`config.mk`:
```
export PLATFORM = asap7
export DESIGN_NAME = seg_scan_display_flat
export DESIGN_NICKNAME = d
export VERILOG_FILES = /design/src/rtl/seg_pkg.sv /design/src/rtl/seg_scan_display_if.sv /design/src/rtl/seg_hex_decode.sv /design/src/rtl/seg_scan_display.sv /design/src/flat_wrapper.sv
export SDC_FILE = /design/constraint.sdc
export NUM_CORES = 1
export LEC_CHECK = 0
export BUFFER_PORTS_ARGS = -buffer_cell BUFx2_ASAP7_75t_R
export CORE_ASPECT_RATIO = 0.6
export CORE_MARGIN = 3
export CORE_UTILIZATION = 50
export CORNER = BC
export CTS_CLUSTER_SIZE = 24
export DETAILED_ROUTE_END_ITERATION = 10
export GPL_TIMING_DRIVEN = 0
export HOLD_SLACK_MARGIN = 12.0
export PLACE_DENSITY = 0.73
export SYNTH_ARGS = -nofsm -noshare
export SYNTH_HDL_FRONTEND = slang
export SYNTH_SLANG_ARGS = --single-unit
```
`constraint.sdc`:
```
# times in ps, capacitances in fF
create_clock -name clk -period 210 [get_ports clk]
set_input_delay 31.5 -clock clk [delete_from_list [all_inputs] [get_ports clk]]
set_output_delay 31.5 -clock clk [all_outputs]
set_load 1 [all_outputs]
```
`src/rtl/seg_pkg.sv`:
```
// Shared definitions for the scanned seven-segment driver:
// slot phase enum, segment ROM, off pattern and nibble decoder.
package seg_pkg;

    typedef enum logic {
        ST_BLANK,
        ST_SHOW
    } slot_state_t;

    localparam logic [6:0] SEG_OFF = 7'h00;

    // Active-high patterns {g,f,e,d,c,b,a} for hex digits 0..F
    localparam logic [6:0] SEG_ROM [16] = '{
        7'h3F, 7'h06, 7'h5B, 7'h4F, 7'h66, 7'h6D, 7'h7D, 7'h07,
        7'h7F, 7'h6F, 7'h77, 7'h7C, 7'h39, 7'h5E, 7'h79, 7'h71
    };

    function automatic logic [6:0] hexToSeg(input logic [3:0] nibble, input logic activeLow);
        logic [6:0] seg;
        seg = SEG_ROM[nibble];
        return activeLow ? ~seg : seg;
    endfunction

    function automatic logic [6:0] segOff(input logic activeLow);
        return activeLow ? ~SEG_OFF : SEG_OFF;
    endfunction

endpackage

```
`src/rtl/seg_scan_display_if.sv`:
```
// Load/data and scanned display signals of seg_scan_display; the driver
// sits on the slave side, whoever supplies the value on the master side.
interface seg_scan_display_if #(
    parameter int NUM_DIGITS = 4
) ();

    logic                    load;
    logic [4*NUM_DIGITS-1:0] data_in;
    logic [6:0]              seg_out;
    logic [NUM_DIGITS-1:0]   dig_en;
    logic                    load_ack;
    logic                    frame_done;

    modport master (
        output load, data_in,
        input  seg_out, dig_en, load_ack, frame_done
    );

    modport slave (
        input  load, data_in,
        output seg_out, dig_en, load_ack, frame_done
    );

endinterface

```
`src/rtl/seg_hex_decode.sv`:
```
// Combinational hex nibble to seven-segment decoder with selectable polarity.
module seg_hex_decode
    import seg_pkg::*;
#(
    parameter int ACTIVE_LOW = 1
) (
    input  logic [3:0] i_nibble,
    output logic [6:0] o_seg
);

    assign o_seg = hexToSeg(i_nibble, ACTIVE_LOW != 0);

endmodule

```
`src/rtl/seg_scan_display.sv`:
```
// Time-multiplexed hex display driver with tear-free frame-boundary commit.
// Define SEG_SCAN_BLANK_EN to suppress leading zeros (digit 0 always shown).
module seg_scan_display
    import seg_pkg::*;
#(
    parameter int NUM_DIGITS   = 4,
    parameter int REFRESH_DIV  = 50000,
    parameter int BLANK_CYCLES = 500,
    parameter int ACTIVE_LOW   = 1
) (
    input  logic             clk,
    input  logic             rst,
    seg_scan_display_if.slave bus
);

    localparam int CNT_W  = $clog2(REFRESH_DIV);
    localparam int IDX_W  = $clog2(NUM_DIGITS);
    localparam int DATA_W = 4 * NUM_DIGITS;
    localparam logic AL   = (ACTIVE_LOW != 0);

    localparam logic [CNT_W-1:0]      CNT_LAST       = CNT_W'(REFRESH_DIV - 1);
    localparam logic [CNT_W-1:0]      CNT_LAST_BLANK = CNT_W'(BLANK_CYCLES - 1);
    localparam logic [IDX_W-1:0]      IDX_LAST       = IDX_W'(NUM_DIGITS - 1);
    localparam logic [6:0]            SEG_DARK       = segOff(AL);
    localparam logic [NUM_DIGITS-1:0] DIG_DARK       = AL ? '1 : '0;

    slot_state_t           r_state;
    slot_state_t           w_nextState;
    logic [CNT_W-1:0]      r_cnt;
    logic [IDX_W-1:0]      r_idx;
    logic [DATA_W-1:0]     r_display;
    logic [DATA_W-1:0]     r_pending;
    logic                  r_pend;
    logic [6:0]            r_seg;
    logic [NUM_DIGITS-1:0] r_dig;
    logic                  r_loadAck;
    logic                  r_frameDone;

    logic                  w_slotEnd;
    logic                  w_frameEnd;
    logic                  w_commit;
    logic [3:0]            w_nibble;
    logic [6:0]            w_decoded;
    logic                  w_leadBlank;
    logic [NUM_DIGITS-1:0] w_digOneHot;
    logic [6:0]            w_segNext;
    logic [NUM_DIGITS-1:0] w_digNext;

    assign w_slotEnd   = (r_cnt == CNT_LAST);
    assign w_frameEnd  = w_slotEnd && (r_idx == IDX_LAST);
    assign w_commit    = w_frameEnd && (r_pend || bus.load);
    assign w_nibble    = r_display[{r_idx, 2'b00} +: 4];
    assign w_digOneHot = NUM_DIGITS'(1) << r_idx;

`ifdef SEG_SCAN_BLANK_EN
    assign w_leadBlank = (r_idx != '0) && ((r_display >> {r_idx, 2'b00}) == '0);
`else
    assign w_leadBlank = 1'b0;
`endif

    seg_hex_decode #(
        .ACTIVE_LOW(ACTIVE_LOW)
    ) u_decode (
        .i_nibble(w_nibble),
        .o_seg   (w_decoded)
    );

    // Phase tracks the slot counter: BLANK for the first BLANK_CYCLES counts
    always_comb begin
        w_nextState = r_state;
        w_segNext   = SEG_DARK;
        w_digNext   = DIG_DARK;
        if (w_slotEnd) begin
            w_nextState = ST_BLANK;
        end else if (r_cnt == CNT_LAST_BLANK) begin
            w_nextState = ST_SHOW;
        end
        if (r_state == ST_SHOW) begin
            w_digNext = AL ? ~w_digOneHot : w_digOneHot;
            w_segNext = w_leadBlank ? SEG_DARK : w_decoded;
        end
    end

    always_ff @(posedge clk) begin
        if (rst) begin
            r_state     <= ST_BLANK;
            r_cnt       <= '0;
            r_idx       <= '0;
            r_display   <= '0;
            r_pending   <= '0;
            r_pend      <= 1'b0;
            r_seg       <= SEG_DARK;
            r_dig       <= DIG_DARK;
            r_loadAck   <= 1'b0;
            r_frameDone <= 1'b0;
        end else begin
            r_state <= w_nextState;
            r_cnt   <= w_slotEnd ? '0 : r_cnt + 1'b1;
            if (w_slotEnd) begin
                r_idx <= (r_idx == IDX_LAST) ? '0 : r_idx + 1'b1;
            end
            // A load landing on the boundary bypasses pending entirely
            if (w_frameEnd) begin
                if (bus.load) begin
                    r_display <= bus.data_in;
                end else if (r_pend) begin
                    r_display <= r_pending;
                end
                r_pend <= 1'b0;
            end else if (bus.load) begin
                r_pending <= bus.data_in;
                r_pend    <= 1'b1;
            end
            r_seg       <= w_segNext;
            r_dig       <= w_digNext;
            r_loadAck   <= w_commit;
            r_frameDone <= w_frameEnd;
        end
    end

    assign bus.seg_out    = r_seg;
    assign bus.dig_en     = r_dig;
    assign bus.load_ack   = r_loadAck;
    assign bus.frame_done = r_frameDone;

endmodule
```
`src/flat_wrapper.sv`:
```
// flat-port wrapper written by rule: the top's interface ports become plain ports
module seg_scan_display_flat import seg_pkg::*;
#(
    parameter int NUM_DIGITS   = 4,
    parameter int REFRESH_DIV  = 50000,
    parameter int BLANK_CYCLES = 500,
    parameter int ACTIVE_LOW   = 1
)
  (clk, rst, bus_load, bus_data_in, bus_seg_out, bus_dig_en, bus_load_ack, bus_frame_done);
  seg_scan_display_if #(.NUM_DIGITS(NUM_DIGITS)) bus_i ();
  input  logic clk;
  input  logic rst;
  input wire logic [$bits(bus_i.load)-1:0] bus_load;
  input wire logic [$bits(bus_i.data_in)-1:0] bus_data_in;
  output wire logic [$bits(bus_i.seg_out)-1:0] bus_seg_out;
  output wire logic [$bits(bus_i.dig_en)-1:0] bus_dig_en;
  output wire logic [$bits(bus_i.load_ack)-1:0] bus_load_ack;
  output wire logic [$bits(bus_i.frame_done)-1:0] bus_frame_done;
  assign bus_i.load = bus_load;
  assign bus_i.data_in = bus_data_in;
  assign bus_seg_out = bus_i.seg_out;
  assign bus_dig_en = bus_i.dig_en;
  assign bus_load_ack = bus_i.load_ack;
  assign bus_frame_done = bus_i.frame_done;
  seg_scan_display #(.NUM_DIGITS(NUM_DIGITS), .REFRESH_DIV(REFRESH_DIV), .BLANK_CYCLES(BLANK_CYCLES), .ACTIVE_LOW(ACTIVE_LOW)) u_core (.clk(clk), .rst(rst), .bus(bus_i));
endmodule
```
**Word-level counts from Yosys, hierarchy flattened**

Memories as Yosys holds them, arrays and structs flattened.
Cells that the tools add are included.
W data, S select, Z words.

- Register bits after elaboration: 65
- Bits in read-only memories: 112
- Input bits: 19
- Output and inout bits: 13
- Word-level logic and storage cells: 38
- Memories: 1

- Add/sub/neg operators: 2
- Order comparisons: 1
- Equal/unequal tests: 3
- Shift-type cells: 2
- Multiplexer cells: 5
- Bitwise operators: 5
- Reductions and logical operators: 9

Memory list:

| memory | words | bits a word | read ports | clocked after Yosys merged registers in | write ports | line | RTL |
|---|---|---|---|---|---|---|---|
| (no name shown) | 16 | 7 | 1 | 0 | 0 | seg_pkg.sv:20 | `seg = SEG_ROM[nibble];` |

Operators with widths:

| cell | count |
|---|---|
| $mux W16 | 2 |
| $add A16 B1 Y16 const B | 1 |
| $eq A16 B16 Y1 const B | 1 |
| $eq A16 B9 Y1 const B | 1 |
| $shiftx A16 B5 Y4 | 1 |
| $mux W7 | 2 |
| $not A7 Y7 | 1 |
| $reduce_or A2 Y1 | 3 |
| $ge A5 B5 Y1 const B | 1 |
| $not A4 Y5 | 1 |
| $not A4 Y4 | 1 |
| $reduce_and A2 Y1 | 2 |
| $shl A1 B2 Y4 const A | 1 |
| $add A2 B1 Y2 const B | 1 |
| $eq A2 B2 Y1 const B | 1 |
| $logic_and A1 B1 Y1 | 2 |
| $mux W2 | 1 |
| $not A1 Y1 | 2 |
| $reduce_bool A2 Y1 | 1 |
| $logic_or A1 B1 Y1 | 1 |

**Logic depth before layout (Yosys ltp)**

Gate-level depths: netlist (run 1).

- Depth in word-level cells: 6
- Depth in mapped cells: 8
- Gate-level depth less buffers: 5

**Modules after synthesis**

Synthesis (run 1) repeated with hierarchy kept, for this count alone.

- Cells, all modules: 404
- Area, all modules: 52.517 µm²

By module, submodules not included:

| module | times used | cells each | area an instance (µm²) | seq. area each (µm²) |
|---|---|---|---|---|
| seg_scan_display | 1 | 372 | 49.353 | 18.954 |
| seg_hex_decode | 1 | 32 | 3.164 | 0.000 |

**Worst setup path before layout (run 1)**

No wires, ideal clock.

- Path kind: flip-flop to flip-flop
- From: register u_core.r_cnt[1]
- To: register u_core.r_cnt[15]
- Setup time: 14.9 ps
- Data arrival time: 191.7 ps
- Required time: 195.1 ps
- Slack: 3.4 ps
- Cell stages (with the launch flop): 8
- Buffers on the path: 2
- Period minus slack after synthesis: 206.6 ps
- Cell sequence: DFFHQNx1 -> BUFx6f -> OR4x1 -> BUFx6f -> OR3x2 -> OR4x1 -> XOR2x2 -> AND2x4

- Longest elaborated chain between the ends: 2
- Elaborated cells on any way between the ends: 3
- Those cells by class: add/sub: 1; eq/ne: 1; reduce/logical: 1

Ends and longest elaborated chain:

| what | line | RTL |
|---|---|---|
| start, declared | seg_scan_display.sv:29 | `logic [CNT_W-1:0] r_cnt;` |
| start signal, assigned | seg_scan_display.sv:98 | `r_cnt <= w_slotEnd ? '0 : r_cnt + 1'b1;` |
| branches (longest 2 deep; another with $add A16 B1 Y16) | n/a |  |

Parallel ways; which one is timed is not known.
A chain may end at the register's enable or synchronous reset.

**Worst setup path after layout (run 1)**

Same ends and word-level chain as after synthesis.

==> impl_results.md, run 1 <==
* Outcome: completed
* Syn_nets at 381
* Sw power at 215.6 µW
* IO buf count at 29
* Main flop type after synthesis: DFFHQNx1
* Drt first pass iters at 4
* Clock Latency Late Sink at 46 ps
* Clock-pin slew on the worst setup and hold paths at 16 ps
* DRT Wirelength at 918 µm
* Overflow after GRT at 0
* Sequential share of power at 54.6%
* Seq/Total Area, Yosys at 39.16%
* Share of layout cells above drive strength 1 at 44.88%
* Worst Path Arrival at 244 ps
* CTS tree: built
* Net Sw Frac at 24.36%
* Worst Clk Skew at 2.855 ps
* Post-synthesis simple-gate area fraction at 30.60%
* Power Density at 15940 nW/µm²
* Global-route wire length before repair at 1.488 mm
* Placed wire-length estimate at 718.9 µm
* H-tree depth at 3
* XOR/XNOR Fraction of Synth Area at 1.325%
* Final core utilization at 60.27%
* Static Leak at 0.03729 µW
* Die Ht at 13.62 µm
* WP data required at 249 ps
* Routability cong. at 0.5501
* Die span in x at 18.70 µm
* Gate Count Post-Synth at 362
* Compound-Gate Fraction of Synth Area at 21.30%
* M2 Routed Length at 447 µm
* Maximum vdd drop at 3.922 mV
* Int Pwr at 669.2 µW
* Clk network pwr share at 35.4%
* HP Class: primary input to register
* CP Capture Type: register
* Crit Path Class: register to register
* Starting Density at 52.55%
* Number of synthesized register bits at 65
* Fin crit share at 97.55%
* DR WL/cell at 1.897 µm
* Sinks on Clock Net at 65
* Drt via density at 6.961
* Largest family of logic cells by synthesized area: simple AND/OR/NAND/NOR gates
* # DRC at 0
* Max frequency at 4.881 GHz
* Vias at 3369
* Post-synthesis adder-cell area fraction at 0.2711%
* Detail Route Antenna Nets at 0
* Routed M4 length at 81 µm
* Mapped Area at 48.41 µm²
* Worst setup margin at 5.137 ps
* All-Layer GR Usage at 4.521%
* Logic pwr share at 10.0%
* Share of the synthesized area in the top cell type at 39.16%
* Endpoints failing setup at 0
* Synth unique cells at 37
* Cell Area, Placed at 52.09 µm²
* Yosys warning count at 1
* Design Power at 884.8 µW
* Largest net degree at the start of global routing at 11
* Max-cap viol count at 0
* Final Max Tran Viols at 0
* Cts bufs inserted at 9
* Tightest Pin Transition at 47.53 ps
* Worst slack at placement at -3.050 ps
* Final hold vios at 0
* Syn Area/Cell at 0.1337 µm²
* M3 WL post-DR at 355 µm
* Slew Limit Headroom at 85.15%
* Dominant cell type by area after synthesis: DFFHQNx1
* I/O Pins at 32
* Area Overhead vs Synth at 14.70%
* Vias in the first global route at 3081
* CTS Buffer Depth at 2
* Most instantiated library cell after synthesis: DFFHQNx1
* Hold_ws at 16.77 ps
* Die ar. at 254.7 µm²
* Fin nets at 445
* Worst Path Max Fanout at 8
* Min Clock Period, post-route at 204.9 ps
* Num rows at 27
* Async SR Flop Fraction at 0%
* Startpoint Class: register
* Placeable Area at 92.12 µm²
* Final instance area at 55.52 µm²
* Most frequent cells after synthesis: DFFHQNx1 (65), NAND2x1 (48), INVx1 (27)
* Root Driver: BUFx4
* Fill cells at 477
* Synth area leaders: DFFHQNx1 (39%), NAND2x1 (8.7%), OA211x2 (5.8%), OAI21x1 (4.3%), OR4x1 (4.2%)
* Number of DRC markers in iteration 0 at 81
* Antenna Cells at 0
## registers in the layout, summed over array words and instances, names as in the netlist
signal / flops
u_core.r_pending: 16
u_core.bus.frame_done: 1
u_core.r_cnt: 16
u_core.r_display: 16
u_core.bus.load_ack: 1
u_core.bus.seg_out: 7
u_core.r_state: 1
u_core.r_pend: 1
u_core.r_idx: 2
u_core.bus.dig_en: 4
## power groups by stage
stage | combinational [µW] | sequential, µW | clock [µW]
6_report | 88.4 | 483 | 313
3_3_place_gp | 80.4 | 499 | 0
3_5_place_dp | 81.3 | 499 | 0
2_1_floorplan | 65.3 | 499 | 0
5_1_grt | 92.3 | 483 | 331
4_1_cts | 88.0 | 483 | 318
## area by class of cell
class / count / area [µm²] / area share (%)
Inverter: 28 / 1.239 / 2.232
Timing Repair Buffer: 53 / 3.980 / 7.169
Clock buffer: 13 / 1.341 / 2.416
Buffer: 25 / 2.377 / 4.280
Sequential cell: 65 / 18.97 / 34.16
Tap cell: 54 / 1.575 / 2.836
Clock inverter: 2 / 0.1458 / 0.2626
Multi-Input combinational cell: 244 / 25.89 / 46.64
## layer usage
layer,GRT usage [%],part of all wire [%]
M7,0,0
M6,0,0
M5,1.193,3.6
M4,2.415,8.8
M3,7.014,39
M2,11.51,49
## critical path, cell delays in order (launching register included)
cell and delay, ps:
DFFHQNx1 38, BUFx6f 17, OR4x1 27, BUFx6f 17, OR3x2 29, OR4x1 28
XOR2x2 27, AND2x4 13
## placed cells by master (no fill, tap or decap), types with 2 or more instances in the layout
| cell type | n |
|---|---|
| AND2x2 | 14 |
| AND3x1 | 17 |
| AND4x1 | 10 |
| AO211x2 | 6 |
| AO21x1 | 3 |
| AO221x1 | 4 |
| AO31x2 | 2 |
| AOI211x1 | 3 |
| BUFx2 | 61 |
| BUFx3 | 11 |
| BUFx4 | 9 |
| BUFx4f | 3 |
| BUFx6f | 7 |
| DFFHQNx1 | 64 |
| INVx1 | 27 |
| INVx3 | 2 |
| NAND2x1 | 48 |
| NOR2x1 | 8 |
| NOR2x2 | 2 |
| OA211x2 | 24 |
| OA21x2 | 17 |
| OAI21x1 | 18 |
| OR2x2 | 22 |
| OR3x1 | 9 |
| OR3x2 | 2 |
| OR4x1 | 20 |
| XOR2x2 | 3 |
## kinds of logic after synthesis
family          Yosys count
simple gates            159
compound gates           80
flops                    65
buf+inv                  53
xor+xnor                  4
fa+ha+maj                 1
## final timing paths
check,startpoint,to,slack (ps),depth (start not counted)
max,u_core.r_cnt[1],u_core.r_cnt[15],5,7
max reg2reg,u_core.r_cnt[1],u_core.r_cnt[15],5,7
min reg2reg,u_core.r_display[7],u_core.r_display[7],47,2
min,rst,u_core.r_display[1],17,3
## stage by stage
| step | cells | setup TNS [ps] |
|---|---|---|
| floorplan | 362 | 0 |
| global placement | 445 | -3.426 |
| CTS | 476 | 0 |
| finish | 484 | 0 |
| detailed placement | 445 | -10.56 |
| global route | 484 | -0.09387 |
## timing repair
item / 4_1_cts / 5_1_grt
resized for setup: 1 / 1
endpoints found under the hold margin: 16 / 0
setup buffers: 0 / 8
cloned: 0 / 0
hold buffers: 16 / 0
pin swaps: 0 / 2
setup endpoints to repair: 3 / 15
Power figures use the tool's default switching activity.
==> run 2, diff against run 1 <==
- GPL_TIMING_DRIVEN: 0 -> 1
==> run 2 against run 1 <==
Combinational power decreased by 8.0%. Flip-flop and latch count unchanged. Critical path depth decreased by 2. Sequential share of layout area increased by 0.38 points. Global-route usage decreased by 0.30 points. Non-clock buffer count decreased by 11.
==> impl_results.md, run 2 (same netlist as run 1, synthesis figures left out) <==
* HP Class: primary input to register
* Starting Density at 52.55%
* Placed wire-length estimate at 655.1 µm
* Largest net degree at the start of global routing at 33
* Max frequency at 4.926 GHz
* Startpoint Class: register
* Clock Latency Late Sink at 46 ps
* Register area at 18.95 µm²
* Final Max Tran Viols at 0
* Critical register-to-register path startpoint: u_core.r_cnt[2]
* All-Layer GR Usage at 4.218%
* Layout Cells excl Fill at 474
* # DRC at 0
* Drt via density at 7.027
* Outcome: completed
* H-tree depth at 3
* Worst Path Arrival at 236 ps
* Static Leak at 0.03653 µW
* Global-route wire length before repair at 1.410 mm
* WP data required at 243 ps
* Overflow after GRT at 0
* Setup Fix Bufs, Post-CTS at 0
* Worst Clk Skew at 3.205 ps
* Setup_tns at 0 ps
* Power Density at 17350 nW/µm²
* Fin crit share at 96.67%
* Detail Route Antenna Nets at 0
* Slew Limit Headroom at 69.88%
* Min Clock Period, post-route at 203.0 ps
* Top flop regs: u_core.r_cnt: 16 flops, u_core.r_display: 16 flops, u_core.r_pending: 16 flops
* Die span in x at 18.70 µm
* Vias at 3331
* R2r setup slk at 7 ps
* Die ar. at 254.7 µm²
* Routability cong. at 0.5183
* Crit-path cells: NOR3x1 > AND5x1 > NAND3x1 > NOR2x2 > OAI21x1
* Num rows at 27
* Slowest cell on crit path: DFFHQNx1
* Placeable Area at 92.12 µm²
* Post-cts sizing count at 0
* Maximum vdd drop at 3.873 mV
* Max-cap viol count at 0
* Commonest non-fill, non-tap cell in the layout: DFFHQNx1
* Crit path to: u_core.r_display[1]
* RSZ-0062 raised after global routing: no
* Number of DRC markers in iteration 0 at 85
* Endpoints failing setup at 0
* CTS tree: built
* Multi-input logic area at 25.89 µm²
* Cell Area, Placed at 51.70 µm²
* FF-to-FF End: u_core.r_display[1]
* Clock-pin slew on the worst setup and hold paths at 17 ps
* Max incr delay on CP at 52 ps
* Worst Path Max Fanout at 16
* Tightest Pin Transition at 96.38 ps
* Share of layout cells above drive strength 1 at 43.33%
* Fin nets at 434
* CTS Buffer Depth at 2
* Crit Path Class: register to register
* Drt first pass iters at 3
* I/O Pins at 32
* Inst Count DP at 441
* IO buf count at 31
* Antenna Cells at 0
* Sinks on Clock Net at 65
* Root Driver: BUFx4
* Most frequent cells in the layout: DFFHQNx1 (65), BUFx2 (49), NAND2x1 (48)
* Fill cells at 465
* Cts bufs inserted at 9
* Final instance area at 54.86 µm²
* Crit. Startpoint: u_core.r_cnt[2]
* Die Ht at 13.62 µm
* CP Capture Type: register
* Vias in the first global route at 3076
* Final hold vios at 0
* Hold buffer count at cts at 17
* Area Overhead vs Synth at 13.34%
* DR WL/cell at 1.833 µm
* Worst reg2reg path depth at 5
* DRT Wirelength at 869 µm
-- run 2: where the power goes --
group,internal (µW),switching [µW]
registers,476,9.13
clock network,217,168
logic,43.4,38.0
-- run 2: layout make-up --
class | instances | share of cell area, %
multi-input combinational | 244 | 47.20
sequential | 65 | 34.55
timing repair buffer | 67 | 9.620
clock buffer | 16 | 3.508
tap | 54 | 2.870
inverter | 28 | 2.259
-- run 2: layer usage --
metal	GRT usage, %	vias to the layer above	share of wire (%)	wire, µm
M4	2.261	27	8.3	72
M6	0	0	0	0
M7	0	-	0	0
M5	1.305	2	3.7	32
M2	10.12	1831	46	399
M1	-	1368	-	-
M3	6.954	103	42	365
-- run 2: critical path, delay by kind of cell, from the launching register on --
family | cells | cell delay (ps)
simple gates | 4 | 110
compound gates | 1 | 20
flops | 1 | 52
-- run 2: how the worst min path moves through the flow --
stage / slack, ps / end / depth (start not counted) / start
CTS: 16 / u_core.r_pending[10] / 3 / bus_data_in[10]
floorplan: 43 / u_core.r_pending[0] / 1 / bus_data_in[0]
finish: 18 / u_core.r_pending[3] / 3 / bus_data_in[3]
detailed placement: 47 / u_core.r_display[5] / 2 / u_core.r_display[5]
global placement: 47 / u_core.r_display[5] / 2 / u_core.r_display[5]
global route: 15 / u_core.r_pending[12] / 3 / bus_data_in[12]
-- run 2: metrics by stage --
step	hold slack (ps)	setup WS [ps]	utilization, %	power (µW)
floorplan	42.58	3.402	-	564.2
global placement	46.85	13.51	56.13	574.7
detailed placement	47.28	11.87	56.13	575.5
CTS	16.34	10.51	59.56	954.9
global route	15.10	2.123	59.56	974.1
finish	17.60	7.000	59.56	952.1
==> run 3, diff against run 2 <==
- CORE_ASPECT_RATIO: 0.6 -> 1.4
- SETUP_SLACK_MARGIN: default -> 20.0
==> run 3 against run 2 <==
Final cell count rose by 9.5%. Die area shrank 0.87%. Combinational power rose by 3.9%. Largest cell class unchanged.
==> impl_results.md, run 3 (same netlist as run 1, synthesis figures left out) <==
* I/O Pins at 32
* Placed wire-length estimate at 617 µm
* Int Pwr at 669.3 µW
* Sequential share of power at 54.9%
* M2 usage at 8.613%
* Top flop regs: u_core.r_cnt: 16 flops, u_core.r_display: 16 flops, u_core.r_pending: 16 flops
* Tightest Pin Transition at 92.32 ps
* Antenna Cells at 0
* Area Overhead vs Synth at 18.64%
* Share of layout cells above drive strength 1 at 46.21%
* Starting Density at 51.67%
* Crit-path cells: OR4x1 > BUFx3 > NOR2x1 > AND4x2 > XNOR2x2 > AND2x2
* Clock-pin slew on the worst setup and hold paths at 15 ps
* Outcome: completed
* All-Layer GR Usage at 4.114%
* Multi-input logic area at 26.23 µm²
* CP delay by family, top: simple AND/OR/NAND/NOR gates
* RSZ-0062 raised after global routing: yes
* Sinks on Clock Net at 65
* Worst Clk Skew at 2.637 ps
* Drt first pass iters at 3
* WP data required at 248 ps
* Cts bufs inserted at 9
* Number of DRC markers in iteration 0 at 77
* Worst Path Max Fanout at 5
* Slowest cell on crit path: DFFHQNx2
* Sw power at 212.8 µW
* Overflow after GRT at 0
* Final hold vios at 0
* M3 Usage GRT at 7.696%
* Max incr delay on CP at 49 ps
* Max frequency at 5.237 GHz
* Power Density at 15360 nW/µm²
* Clk network pwr share at 35.5%
* Startpoint Class: register
* Drt via density at 6.366
* Worst setup margin at 19.04 ps
* Global-route wire length before repair at 1.403 mm
* Final Max Tran Viols at 0
* Final instance area at 57.43 µm²
* Num rows at 42
* IO buf count at 31
* CP Capture Type: register
* Logic pwr share at 9.6%
* Most frequent cells in the layout: DFFHQNx1 (62), BUFx2 (50), NAND2x1 (48)
* Busiest grt layer: M2
* Vias in the first global route at 3066
* Largest net degree at the start of global routing at 35
* Cell Area, Placed at 52.53 µm²
* Routability cong. at 0.5422
* DRT Wirelength at 859 µm
* Min Clock Period, post-route at 191.0 ps
* HP Class: primary input to register
* Inst Count DP at 467
* # DRC at 0
* Setup_tns at 0 ps
* CTS Buffer Depth at 2
* Fin nets at 449
* Die ar. at 252.5 µm²
* Net Sw Frac at 24.12%
* Placeable Area at 93.69 µm²
* Die span in x at 14.32 µm
* Die Ht at 17.64 µm
* Vias at 3304
* Static Leak at 0.03966 µW
* Layout Cells excl Fill at 519
* Bufs and invs on worst path at 1
* Maximum vdd drop at 4.159 mV
* Root Driver: BUFx4
* Detail Route Antenna Nets at 0
* Clock Latency Late Sink at 46 ps
* Commonest non-fill, non-tap cell in the layout: DFFHQNx1
* Fin crit share at 90.93%
* Max-cap viol count at 0
* Crit Path Class: register to register
* Design Power at 882.1 µW
* Register area at 19.00 µm²
* Slew Limit Headroom at 71.15%
* Fill cells at 468
* Endpoints failing setup at 0
* Grt M4 use at 1.990%
* CTS tree: built
* DR WL/cell at 1.655 µm
* H-tree depth at 3
* Worst Path Arrival at 229 ps
* Worst slack at placement at 8.450 ps
## run 3: cell count changes in the layout (fill, tap and decap cells not counted), moves of 2 or more
cell      before  now
INVx3          0    3
DFFHQNx1      65   62
BUFx12         2    0
BUFx6f         2    5
BUFx4f         4    2
DFFHQNx2       0    3
BUFx3         17   27
## run 3: worst reg2reg max path, stage delays in order, from the launching register on
cell,delay [ps]
DFFHQNx2,49
OR4x1,35
BUFx3,20
NOR2x1,8
AND4x2,34
XNOR2x2,24
AND2x2,14
## run 3: metrics by stage
stage / utilization (%) / hold WS, ps
after CTS: 60.13 / 15.05
final: 61.30 / 15.15
after global routing: 61.30 / 15.05
after floorplan: - / 42.58
after global placement: 56.07 / 46.97
after detailed placement: 56.07 / 47.92
## run 3: path summary, 6_finish.rpt
| kind | cells after the start | slack (ps) | endpoint | startpoint |
|---|---|---|---|---|
| worst min-delay path | 3 | 15 | u_core.r_cnt[5] | rst |
| worst max register to register | 6 | 19 | u_core.r_idx[0] | u_core.r_cnt[2] |
| worst min register to register | 2 | 48 | u_core.r_display[7] | u_core.r_display[7] |
| worst max-delay path | 6 | 19 | u_core.r_idx[0] | u_core.r_cnt[2] |
## run 3: repair_timing
action,4_1_cts,5_1_grt
gates cloned,1,1
hold buffers,16,0
setup buffers,10,8
hold endpoints to repair,16,0
endpoints found under the setup margin,49,41
resized for setup,3,6
pin swaps,3,10
## run 3: area by class of cell
type                       instances  share of cell area (%)
sequential                        65                   33.08
inverter                          28                   2.183
timing repair buffer              81                   12.16
tap                               84                   4.265
clock inverter                     2                  0.2539
clock buffer                      14                   2.386
multi-input combinational        245                   45.67
## run 3: metal layers
| layer | routed length, µm | part of all wire, % |
|---|---|---|
| M5 | 33 | 3.8 |
| M2 | 345 | 40 |
| M6 | 0 | 0 |
| M4 | 70 | 8.1 |
| M3 | 408 | 47 |
| M7 | 0 | 0 |
## run 3: power by group through the flow
stage | clock network, µW | logic, µW | registers [µW]
2_1_floorplan | 0 | 65.8 | 499
3_3_place_gp | 0 | 72.2 | 501
3_5_place_dp | 0 | 72.8 | 502
4_1_cts | 318 | 83.5 | 485
5_1_grt | 330 | 88.6 | 485
6_report | 313 | 84.5 | 485
